$ cat src/rtl/pipe_hazard_ctrl.sv
// Stall/flush/halt sequencer for the 5-stage pipeline: drives register hold/clear
// controls and keeps saturating cycle/stall/flush performance counters.
module pipe_hazard_ctrl #(
    parameter int CNT_W = 32
) (
    input  logic             clk,
    input  logic             rst,
    input  logic             go,
    input  logic [4:0]       id_rs,
    input  logic [4:0]       id_rt,
    input  logic             id_use_rs,
    input  logic             id_use_rt,
    input  logic             ex_memtoreg,
    input  logic [4:0]       ex_wnum,
    input  logic             ex_redirect,
    input  logic             mem_wait,
    input  logic             halt_req,
    output logic             pc_hold,
    output logic             ifid_hold,
    output logic             idex_hold,
    output logic             exmem_hold,
    output logic             memwb_hold,
    output logic             ifid_flush,
    output logic             idex_flush,
    output logic             halted,
    output logic [CNT_W-1:0] cycle_cnt,
    output logic [CNT_W-1:0] stall_cnt,
    output logic [CNT_W-1:0] flush_cnt
);

    typedef enum logic [1:0] {
        S_RUN    = 2'd0,
        S_HALT   = 2'd1,
        S_RESUME = 2'd2
    } state_t;

    state_t state, state_nxt;
    logic   load_use;
    logic   stall_case;
    logic   flush_case;

    function automatic logic [CNT_W-1:0] sat_inc(input logic [CNT_W-1:0] v, input logic en);
        if (en && (v != {CNT_W{1'b1}}))
            return v + CNT_W'(1);
        return v;
    endfunction

    assign load_use = ex_memtoreg && (ex_wnum != 5'd0) &&
                      ((id_use_rs && (id_rs == ex_wnum)) ||
                       (id_use_rt && (id_rt == ex_wnum)));

    always_ff @(posedge clk) begin
        if (rst) begin
            state  <= S_RUN;
            halted <= 1'b0;
        end else begin
            state  <= state_nxt;
            halted <= (state_nxt == S_HALT);
        end
    end

    // RESUME lasts one cycle and masks halt_req so the SYSCALL can retire.
    always_comb begin
        state_nxt = state;
        case (state)
            S_RUN:    if (halt_req) state_nxt = S_HALT;
            S_HALT:   if (go) state_nxt = S_RESUME;
            S_RESUME: state_nxt = S_RUN;
            default:  state_nxt = S_RUN;
        endcase
    end

    always_comb begin
        pc_hold    = 1'b0;
        ifid_hold  = 1'b0;
        idex_hold  = 1'b0;
        exmem_hold = 1'b0;
        memwb_hold = 1'b0;
        ifid_flush = 1'b0;
        idex_flush = 1'b0;
        stall_case = 1'b0;
        flush_case = 1'b0;
        if (rst) begin
            // all controls inactive while in reset
        end else if ((state == S_HALT) || ((state == S_RUN) && halt_req)) begin
            {pc_hold, ifid_hold, idex_hold, exmem_hold, memwb_hold} = 5'b11111;
        end else if (mem_wait) begin
            {pc_hold, ifid_hold, idex_hold, exmem_hold, memwb_hold} = 5'b11111;
            stall_case = 1'b1;
        end else if (ex_redirect) begin
            // Redirect beats load-use: the ID instruction is squashed anyway.
            ifid_flush = 1'b1;
            idex_flush = 1'b1;
            flush_case = 1'b1;
        end else if (load_use) begin
            pc_hold    = 1'b1;
            ifid_hold  = 1'b1;
            idex_flush = 1'b1;
            stall_case = 1'b1;
        end
    end

    always_ff @(posedge clk) begin
        if (rst) begin
            cycle_cnt <= '0;
            stall_cnt <= '0;
            flush_cnt <= '0;
        end else begin
            cycle_cnt <= sat_inc(cycle_cnt, state != S_HALT);
            stall_cnt <= sat_inc(stall_cnt, stall_case);
            flush_cnt <= sat_inc(flush_cnt, flush_case);
        end
    end

endmodule

$ cat config.mk
export PLATFORM = asap7
export DESIGN_NAME = pipe_hazard_ctrl
export DESIGN_NICKNAME = d
export VERILOG_FILES = /design/src/rtl/pipe_hazard_ctrl.sv
export SDC_FILE = /design/constraint.sdc
export NUM_CORES = 1
export LEC_CHECK = 0
export BUFFER_PORTS_ARGS = -buffer_cell BUFx3_ASAP7_75t_R
export CAP_MARGIN = 0
export CORE_MARGIN = 0.5
export CORE_UTILIZATION = 61
export CORNER = BC
export CTS_BUF_LIST = BUFx2_ASAP7_75t_R BUFx4_ASAP7_75t_R BUFx8_ASAP7_75t_R
export CTS_CLUSTER_DIAMETER = 8
export CTS_CLUSTER_SIZE = 25
export DETAILED_ROUTE_END_ITERATION = 8
export GPL_TIMING_DRIVEN = 0
export PLACE_DENSITY = 0.88
export SYNTH_ARGS = -nofsm -noshare
export SYNTH_HDL_FRONTEND = slang
export SYNTH_SLANG_ARGS = --single-unit
$ cat constraint.sdc
# times in ps, capacitances in fF
create_clock -name clk -period 403 [get_ports clk]
set_input_delay 40.3 -clock clk [delete_from_list [all_inputs] [get_ports clk]]
set_output_delay 40.3 -clock clk [all_outputs]
set_load 5 [all_outputs]
==> impl_metrics.toml, run 1 <==
[outcome]
outcome = "finished, final reports clean"

[sta]
clock.fmax_ghz = 3.36
finClkSkew_ps = 5.10
tns_ps = 0
period_share = 0.739
whs_ps = 12.6
setup_violations = 0
slew_headroom = 0.846
hold_viol = 0
tightest_slew_ps = 49.3
slew_violations = 0
min_period_ps = 298
grt_setup_unrepaired = "false"

[detailed_routing]
wl_per_cell_um = 1.78
dr.pass1.iters = 3
routed_wl_um = 1460
drtAntennaViolNets = 0
drt_iter0_drc = 125
vias = 5726
vias_per_cell = 6.97
drcViolationCount = 0

[power]
power.share.clock = 0.336
intPower_mw = 0.469
vdd_drop_max_uv = 4390
p_leak_nw = 58.6
p_seq_frac = 0.574
switching_share = 0.269
combPwrFrac = 0.090
cellPowerDensity_nw_per_um2 = 7250
p_switching_mw = 0.173

[floorplanning]
io_pins = 128
dieArea_um2 = 143
fp.coreArea_um2 = 118
die_x_um = 12.0
die_y_um = 12.0
initial_core_util = 0.622
rows = 40

[yosys]
syn_nets = 622
synthesis.area_um2 = 73.3
yosys_warnings = 1
seq_area_frac_synth = 0.390
synthArstFlopShare = 0
synth_top_area_share = 0.390
syn_inst = 598
synthDistinctLibCells = 29
yosysTopAreaCell = "DFFHQNx1"
avgSynthCellArea_um2 = 0.123
synth-seq-cells = 98
synth.area.top_cells = "DFFHQNx1, INVx1, AND3x1"
synthFlopType = "DFFHQNx1"

[worst_setup_path]
cp-start-kind = "flip-flop"
endpoint_kind = "flip-flop"
cpMaxStageDelayCell = "DFFHQNx1"
path_class = "reg -> reg"
cpMostUsedCell = "BUFx3"
path_max_fanout = 10
crit_family = "simple AND/OR/NAND/NOR gates"
cp_num_buf_inv = 3
crit_path_max_incr_delay_ps = 54
crit_arrival_ps = 339
path_cells = "OR4x1, OR5x1, BUFx6f, OR3x2, OAI21x1, AOI21x1, BUFx3, BUFx3, NAND2x1, AND3x1"
cp.required_ps = 444

[clock_network]
cts_buffers = 9
cts-htree-levels = 3
cts_setup_buffers = 0
cts.path.max_buffers = 2
cts_num_sinks = 98
cts_resized = 0
path_clk_slew_ps = 23
hold_buffers = 1
clk_latency_ps = 51
cts_tree = "done"
cts-root-buf = "BUFx4"

[layout]
syn_to_final_growth_pct = 20.9
drive_gt1_frac = 0.367
num_antenna_cells = 0
final_net_count = 760

[global_routing]
overflow = 0
grt_max_degree = 18
grt_pass1_wl_um = 2370
grt_pass1_vias = 5446
grt_use_total = 0.128

[place]
io_buffers = 126
gp_congestion = 0.567
hpwl_um = 1140

[worst_hold_path]
min_path_type = "in -> reg"

[run]
maxCapViolCount = 0
power groups by stage:
stage	registers [mW]	clock network (mW)	logic, mW
global placement	0.384	0	0.0569
global route	0.369	0.228	0.0601
detailed placement	0.384	0	0.0575
floorplan	0.384	0	0.0394
finish	0.369	0.216	0.0579
CTS	0.369	0.216	0.0579
logic make-up (layout without fill, tap and decap cells):
kind of cell,count (synthesis),in the layout,share of synthesized area
AND/OR/NAND/NOR,255,255,0.324
buffers and inverters,134,277,0.0925
flip-flops,98,98,0.390
AO/OA/AOI/OAI,87,87,0.141
XOR/XNOR,24,24,0.0525
synthesized netlist by cell type (15+ instances only):
library cell,number
BUFx2,25
NOR2x1,21
OR4x1,32
DFFHQNx1,98
OR5x1,15
AO21x1,19
AND3x1,52
OAI21x1,17
OR3x1,41
NAND2x1,35
XNOR2x2,24
INVx1,106
OR2x2,25
AND2x2,20
area by class of cell:
type	instances	area (µm²)
inverter	106	4.64
timing repair buffer	127	11.1
sequential	98	28.6
buffer	28	2.14
clock buffer	10	1.09
tap	80	2.33
multi-input combinational	366	37.9
fill	572	29.2
clock inverter	6	0.816
flip-flops by register name, summed over array words and instances, names as in the netlist:
signal     flops
flush_cnt     32
state          2
stall_cnt     32
cycle_cnt     32
tightest hold or removal path, stage by stage:
cell	delay, ps
BUFx2	11
BUFx3	12
AND4x1	11
per-stage QoR:
step	std cells	power, mW	worst slack [ps]	area [µm²]	utilization
final	821	0.643	105	88.6	0.752
after global routing	821	0.657	97.2	88.6	0.752
after detailed placement	804	0.442	107	86.6	0.735
after floorplan	598	0.423	119	73.3	-
after CTS	821	0.643	108	88.6	0.752
after global placement	804	0.441	109	86.6	0.735
placed cells by master, fill, tap and decap left out, drive strengths merged, types with 5 or more instances in the layout:
cell type / synthesis / routed
OAI21: 17 / 17
DFFHQN: 98 / 98
OR4: 32 / 32
NAND2: 35 / 35
OR2: 25 / 25
OA211: 14 / 14
AND3: 52 / 52
XNOR2: 24 / 24
OA21: 14 / 14
INV: 106 / 111
AOI21: 8 / 8
AO21: 19 / 19
OR3: 43 / 43
NOR3: 5 / 5
OR5: 15 / 15
AOI211: 10 / 10
BUF: 28 / 165
NOR2: 21 / 21
AND2: 20 / 20
path summary, 6_finish.rpt:
| path | startpoint | end | slack [ps] | cells past startpoint |
|---|---|---|---|---|
| hold reg to reg | stall_cnt[31] | stall_cnt[31] | 40 | 1 |
| setup / recovery | stall_cnt[1] | stall_cnt[9] | 105 | 10 |
| hold / removal | go | state[1] | 13 | 3 |
| setup reg to reg | stall_cnt[1] | stall_cnt[9] | 105 | 10 |
per-layer routing:
| metal | wire [µm] | vias up | GRT usage | share of wire |
|---|---|---|---|---|
| M3 | 736 | 372 | 0.264 | 0.50 |
| M5 | 60 | 0 | 0.0413 | 0.041 |
| M6 | 0 | 0 | 0 | 0 |
| M4 | 128 | 96 | 0.0271 | 0.088 |
| M1 | - | 2284 | - | - |
| M2 | 533 | 2974 | 0.290 | 0.37 |
| M7 | 0 | - | 0 | 0 |
Power figures use the tool's default switching activity.
==> run 2: changes to the inputs <==
CORE_UTILIZATION = 57   (was 61)
PLACE_DENSITY = 0.83   (was 0.88)
clock period = 280 ps   (was 403 ps; I/O delays follow)
==> run 2 against run 1 <==
Worst hold slack lost 4.3 ps. Sequential cell count unchanged. Power is 42% higher. Clock power is 38% higher. Highest routed layer unchanged.
==> impl_metrics.toml, run 2 (synthesized netlist as in run 1, its figures left out) <==
[worst_hold_path]
min_delay_path_depth = 4
worstHoldStart = "mem_wait"
min_path_type = "in -> reg"
hold_end = "stall_cnt[30]"

[power]
p_switching_mw = 0.240
cellPowerDensity_nw_per_um2 = 10300
p_leak_nw = 59.6
vdd_drop_max_uv = 6770
power.share.clock = 0.325
fin_total_pwr_mw = 0.912
intPower_mw = 0.672
combPwrFrac = 0.093
switching_share = 0.263
p_seq_frac = 0.582

[layout]
final_common_cell = "BUFx3"
drive_gt1_frac = 0.377
num_antenna_cells = 0
top_regs = "cycle_cnt: 32 flops, flush_cnt: 32 flops, stall_cnt: 32 flops"
stdcell_count = 830
final_net_count = 767
layout_common_cells = "BUFx3, INVx1, DFFHQNx1, AND3x1, OR3x1"
syn_to_final_growth_pct = 21.5

[worst_setup_path]
path_class = "reg -> reg"
endpoint_kind = "flip-flop"
path_max_fanout = 8
reg2reg_depth = 8
cpMostUsedCell = "OR4x1"
cpMaxStageDelayCell = "DFFHQNx2"
path_cells = "OR4x1, OR5x1, BUFx6f, OR3x2, OR3x2, OR4x1, OR4x1, NAND2x1"
r2r-end = "stall_cnt[30]"
r2r_start = "stall_cnt[0]"
crit_path_max_incr_delay_ps = 45
r2r_setup_slack_ps = 7
cp-start-kind = "flip-flop"
cp.required_ps = 322
cp_num_buf_inv = 1
crit_family = "simple AND/OR/NAND/NOR gates"
crit_arrival_ps = 315

[place]
io_buffers = 126
gp_congestion = 0.549
pre_cts_slack_ps = -15.0
dp_cells = 806
hpwl_um = 1150

[sta]
period_share = 0.976
whs_ps = 8.30
clock.fmax_ghz = 3.66
slew_violations = 0
finClkSkew_ps = 3.43
slew_headroom = 0.841
hold_viol = 0
grt_setup_unrepaired = "false"
setup_violations = 0
setup_slack_ps = 6.85
min_period_ps = 273
tightest_slew_ps = 50.8

[global_routing]
m2_usage = 0.268
grt_max_degree = 17
top_usage_layer = "M2"
grt_pass1_vias = 5622
grt_pass1_wl_um = 2470
grt_use_total = 0.123
globalRoutem4Util = 0.0315
grt_use_m3 = 0.262
overflow = 0

[detailed_routing]
routed_wl_um = 1500
drcViolationCount = 0
drt_iter0_drc = 96
vias_per_cell = 6.90
route.m3.wl_um = 760
wl_per_cell_um = 1.81
vias = 5730
drtAntennaViolNets = 0
dr.pass1.iters = 4
m2_length_um = 549
wl_m4_um = 133

[floorplanning]
dieArea_um2 = 152
io_pins = 128
die_x_um = 12.3
die_y_um = 12.3
initial_core_util = 0.586
rows = 41
fp.coreArea_um2 = 125

[clock_network]
clk_latency_ps = 49
cts.path.max_buffers = 2
path_clk_slew_ps = 23
cts_tree = "done"
cts-root-buf = "BUFx4"
cts_num_sinks = 98
cts-htree-levels = 3
cts_buffers = 9

[run]
maxCapViolCount = 0

[outcome]
outcome = "finished, final reports clean"
==> run 2: cell count changes in the layout (fill, tap and decap cells not counted), moves of 2 or more <==
cell | before | now
DFFHQNx1 | 98 | 95
BUFx3 | 128 | 133
DFFHQNx2 | 0 | 3
INVx3 | 0 | 2
==> run 2: how the worst max path moves through the flow <==
stage / slack (ps) / endpoint / cells past startpoint / start
after CTS: 4 / stall_cnt[9] / 10 / stall_cnt[3]
after global placement: -12 / stall_cnt[30] / 8 / stall_cnt[1]
after global routing: 0.9 / stall_cnt[30] / 8 / stall_cnt[2]
after detailed placement: -15 / stall_cnt[9] / 10 / stall_cnt[1]
after floorplan: -1 / stall_cnt[30] / 8 / stall_cnt[1]
final: 7 / stall_cnt[30] / 8 / stall_cnt[0]
==> run 2: layout make-up <==
class / count / area, µm²
fillers: 695 / 35.9
multi-input cells: 366 / 37.9
clock inverters: 6 / 0.496
clock buffers: 10 / 1.09
flip-flops and latches: 98 / 28.6
well taps: 82 / 2.39
inverters: 106 / 4.64
plain buffers: 28 / 2.17
repair buffers: 134 / 11.7
==> run 2: power by group through the flow <==
stage	registers (mW)	clock network [mW]	logic, mW
after CTS	0.531	0.299	0.0852
after floorplan	0.552	0	0.0566
after global routing	0.531	0.312	0.0884
after global placement	0.553	0	0.0822
after detailed placement	0.553	0	0.0832
final	0.531	0.297	0.0851
==> run 2: through the flow <==
| stage | util | TNS [ps] | cell area [µm²] |
|---|---|---|---|
| floorplan | - | -1.49 | 73.3 |
| global placement | 0.694 | -30.3 | 86.7 |
| detailed placement | 0.694 | -48.0 | 86.7 |
| CTS | 0.710 | 0 | 88.7 |
| global route | 0.712 | 0 | 89.0 |
| finish | 0.712 | 0 | 89.0 |
==> run 2: worst min-delay path: cells and delay by family <==
family,cells,cell delay [ps]
buf+inv,1,13
compound gates,2,24
simple gates,1,6
==> run 2: per-layer routing <==
metal | share of wire | up-vias
M1 | - | 2298
M2 | 0.37 | 2993
M3 | 0.51 | 354
M4 | 0.088 | 85
M5 | 0.040 | 0
M6 | 0 | 0
M7 | 0 | -
==> run 2: what timing repair did <==
item                                    4_1_cts  5_1_grt
gates resized for setup                       2        1
pin swaps                                     2        1
setup buffers                                 3        3
hold endpoints to repair                      1        0
hold buffers                                  2        0
endpoints found under the setup margin        7        4
==> run 3: changes to the inputs <==
SETUP_SLACK_MARGIN = 30.0   (was default)
==> run 3 against run 2 <==
Cell area up 6.2%. Final cell count is 5.7% higher. Non-clock buffer count up 47. Sequential cell count unchanged. Utilization grew 4.4 points. Sequential power hardly changed. First-iteration DRC count is 48% higher. Largest cell class unchanged. Largest power group unchanged.
==> impl_metrics.toml, run 3 (synthesized netlist as in run 1, its figures left out) <==
[global_routing]
overflow = 0
grt_pass1_wl_um = 2540
grt_pass1_vias = 5782
grt_use_total = 0.128
grt_max_degree = 15

[place]
io_buffers = 126
gp_congestion = 0.536
pre_cts_slack_ps = -13.9
hpwl_um = 1130

[worst_setup_path]
path_max_fanout = 4
path_class = "reg -> reg"
reg2reg_depth = 8
crit_path_max_incr_delay_ps = 44
path_cells = "OR4x1, OR5x1, BUFx6f, OR3x2, OR3x2, OR4x1, OR4x1, NAND2x1"
cpMostUsedCell = "OR4x1"
cp.required_ps = 320
cpMaxStageDelayCell = "DFFHQNx2"
endpoint_kind = "flip-flop"
crit_arrival_ps = 295
cp-start-kind = "flip-flop"

[detailed_routing]
dr.pass1.iters = 3
routed_wl_um = 1600
drt_iter0_drc = 142
drtAntennaViolNets = 0
route.m3.wl_um = 819
m2_length_um = 570
drcViolationCount = 0
vias_per_cell = 6.82
wl_per_cell_um = 1.82
vias = 5985
wl_m4_um = 141

[layout]
top_regs = "cycle_cnt: 32 flops, flush_cnt: 32 flops, stall_cnt: 32 flops"
final_net_count = 814
register_area_um2 = 28.7
fillers = 628
final_common_cell = "BUFx3"
finish.utilization = 0.757
layout_common_cells = "BUFx3, INVx1, DFFHQNx1, AND3x1, OR3x1"
drive_gt1_frac = 0.431
num_antenna_cells = 0
syn_to_final_growth_pct = 29.1
multi_input_area_um2 = 38.4

[clock_network]
cts-htree-levels = 3
cts-root-buf = "BUFx4"
cts_buffers = 9
cts_num_sinks = 98
clk_latency_ps = 49
cts_tree = "done"
path_clk_slew_ps = 21
cts.path.max_buffers = 2

[sta]
setup_slack_ps = 25.3
clock.fmax_ghz = 3.93
slew_headroom = 0.843
grt_setup_unrepaired = "true"
hold_viol = 0
setup_violations = 0
period_share = 0.910
finClkSkew_ps = 3.46
min_period_ps = 255
slew_violations = 0
tightest_slew_ps = 50.2

[outcome]
outcome = "finished, final reports clean"

[worst_hold_path]
min_delay_path_depth = 3
min_path_type = "in -> reg"

[power]
vdd_drop_max_uv = 8790
p_leak_nw = 68.7
cellPowerDensity_nw_per_um2 = 9770

[floorplanning]
die_y_um = 12.3
dieArea_um2 = 152
rows = 41
die_x_um = 12.3
initial_core_util = 0.586
io_pins = 128
fp.coreArea_um2 = 125

[run]
maxCapViolCount = 0
## run 3: layer usage
metal	vias up	share of wire	track usage
M7	-	0	0
M6	0	0	0
M5	0	0.040	0.0444
M4	94	0.088	0.0342
M3	365	0.51	0.270
M2	3134	0.36	0.275
M1	2392	-	-
## run 3: power by group
group	total (mW)	switching, mW	internal [mW]
Combinational	0.0989	0.0515	0.0473
Sequential	0.530	0.00181	0.528
Clock	0.295	0.170	0.126
Total	0.924	0.223	0.701
## run 3: path summary, 6_finish.rpt
check / start / endpoint / slack [ps]
max: stall_cnt[1] / stall_cnt[30] / 25
min: rst / cycle_cnt[22] / 9
max reg2reg: stall_cnt[1] / stall_cnt[30] / 25
min reg2reg: flush_cnt[31] / flush_cnt[31] / 39
## run 3: area by class of cell
class	instances	share of cell area
multi-input combinational	366	0.406
sequential	98	0.303
timing repair buffer	181	0.169
inverter	106	0.0492
buffer	28	0.0301
tap	82	0.0253
clock buffer	14	0.0157
clock inverter	2	0.00139
## run 3: critical path, delay by kind of cell, from the launching register on
family                 cells  cell delay, ps
buffers and inverters      1              15
and+or+nand+nor            7             186
DFF                        1              44
## run 3: timing repair
action,4_1_cts,5_1_grt
hold endpoints to repair,2,0
endpoints found under the setup margin,50,38
gates cloned,2,0
setup buffers,36,15
pin swaps,9,14
gates resized for setup,14,17
hold buffers,2,0
## run 3: through the flow
stage / hold WS, ps / setup TNS (ps) / instances / power, mW / instance area [µm²]
after floorplan: 28.7 / -1.17 / 598 / 0.610 / 73.6
after global placement: 38.6 / -16.9 / 806 / 0.637 / 87.0
after detailed placement: 39.0 / -23.4 / 806 / 0.637 / 87.0
after CTS: 8.13 / 0 / 862 / 0.922 / 92.7
after global routing: 8.05 / 0 / 877 / 0.944 / 94.6
final: 9.16 / 0 / 877 / 0.924 / 94.6
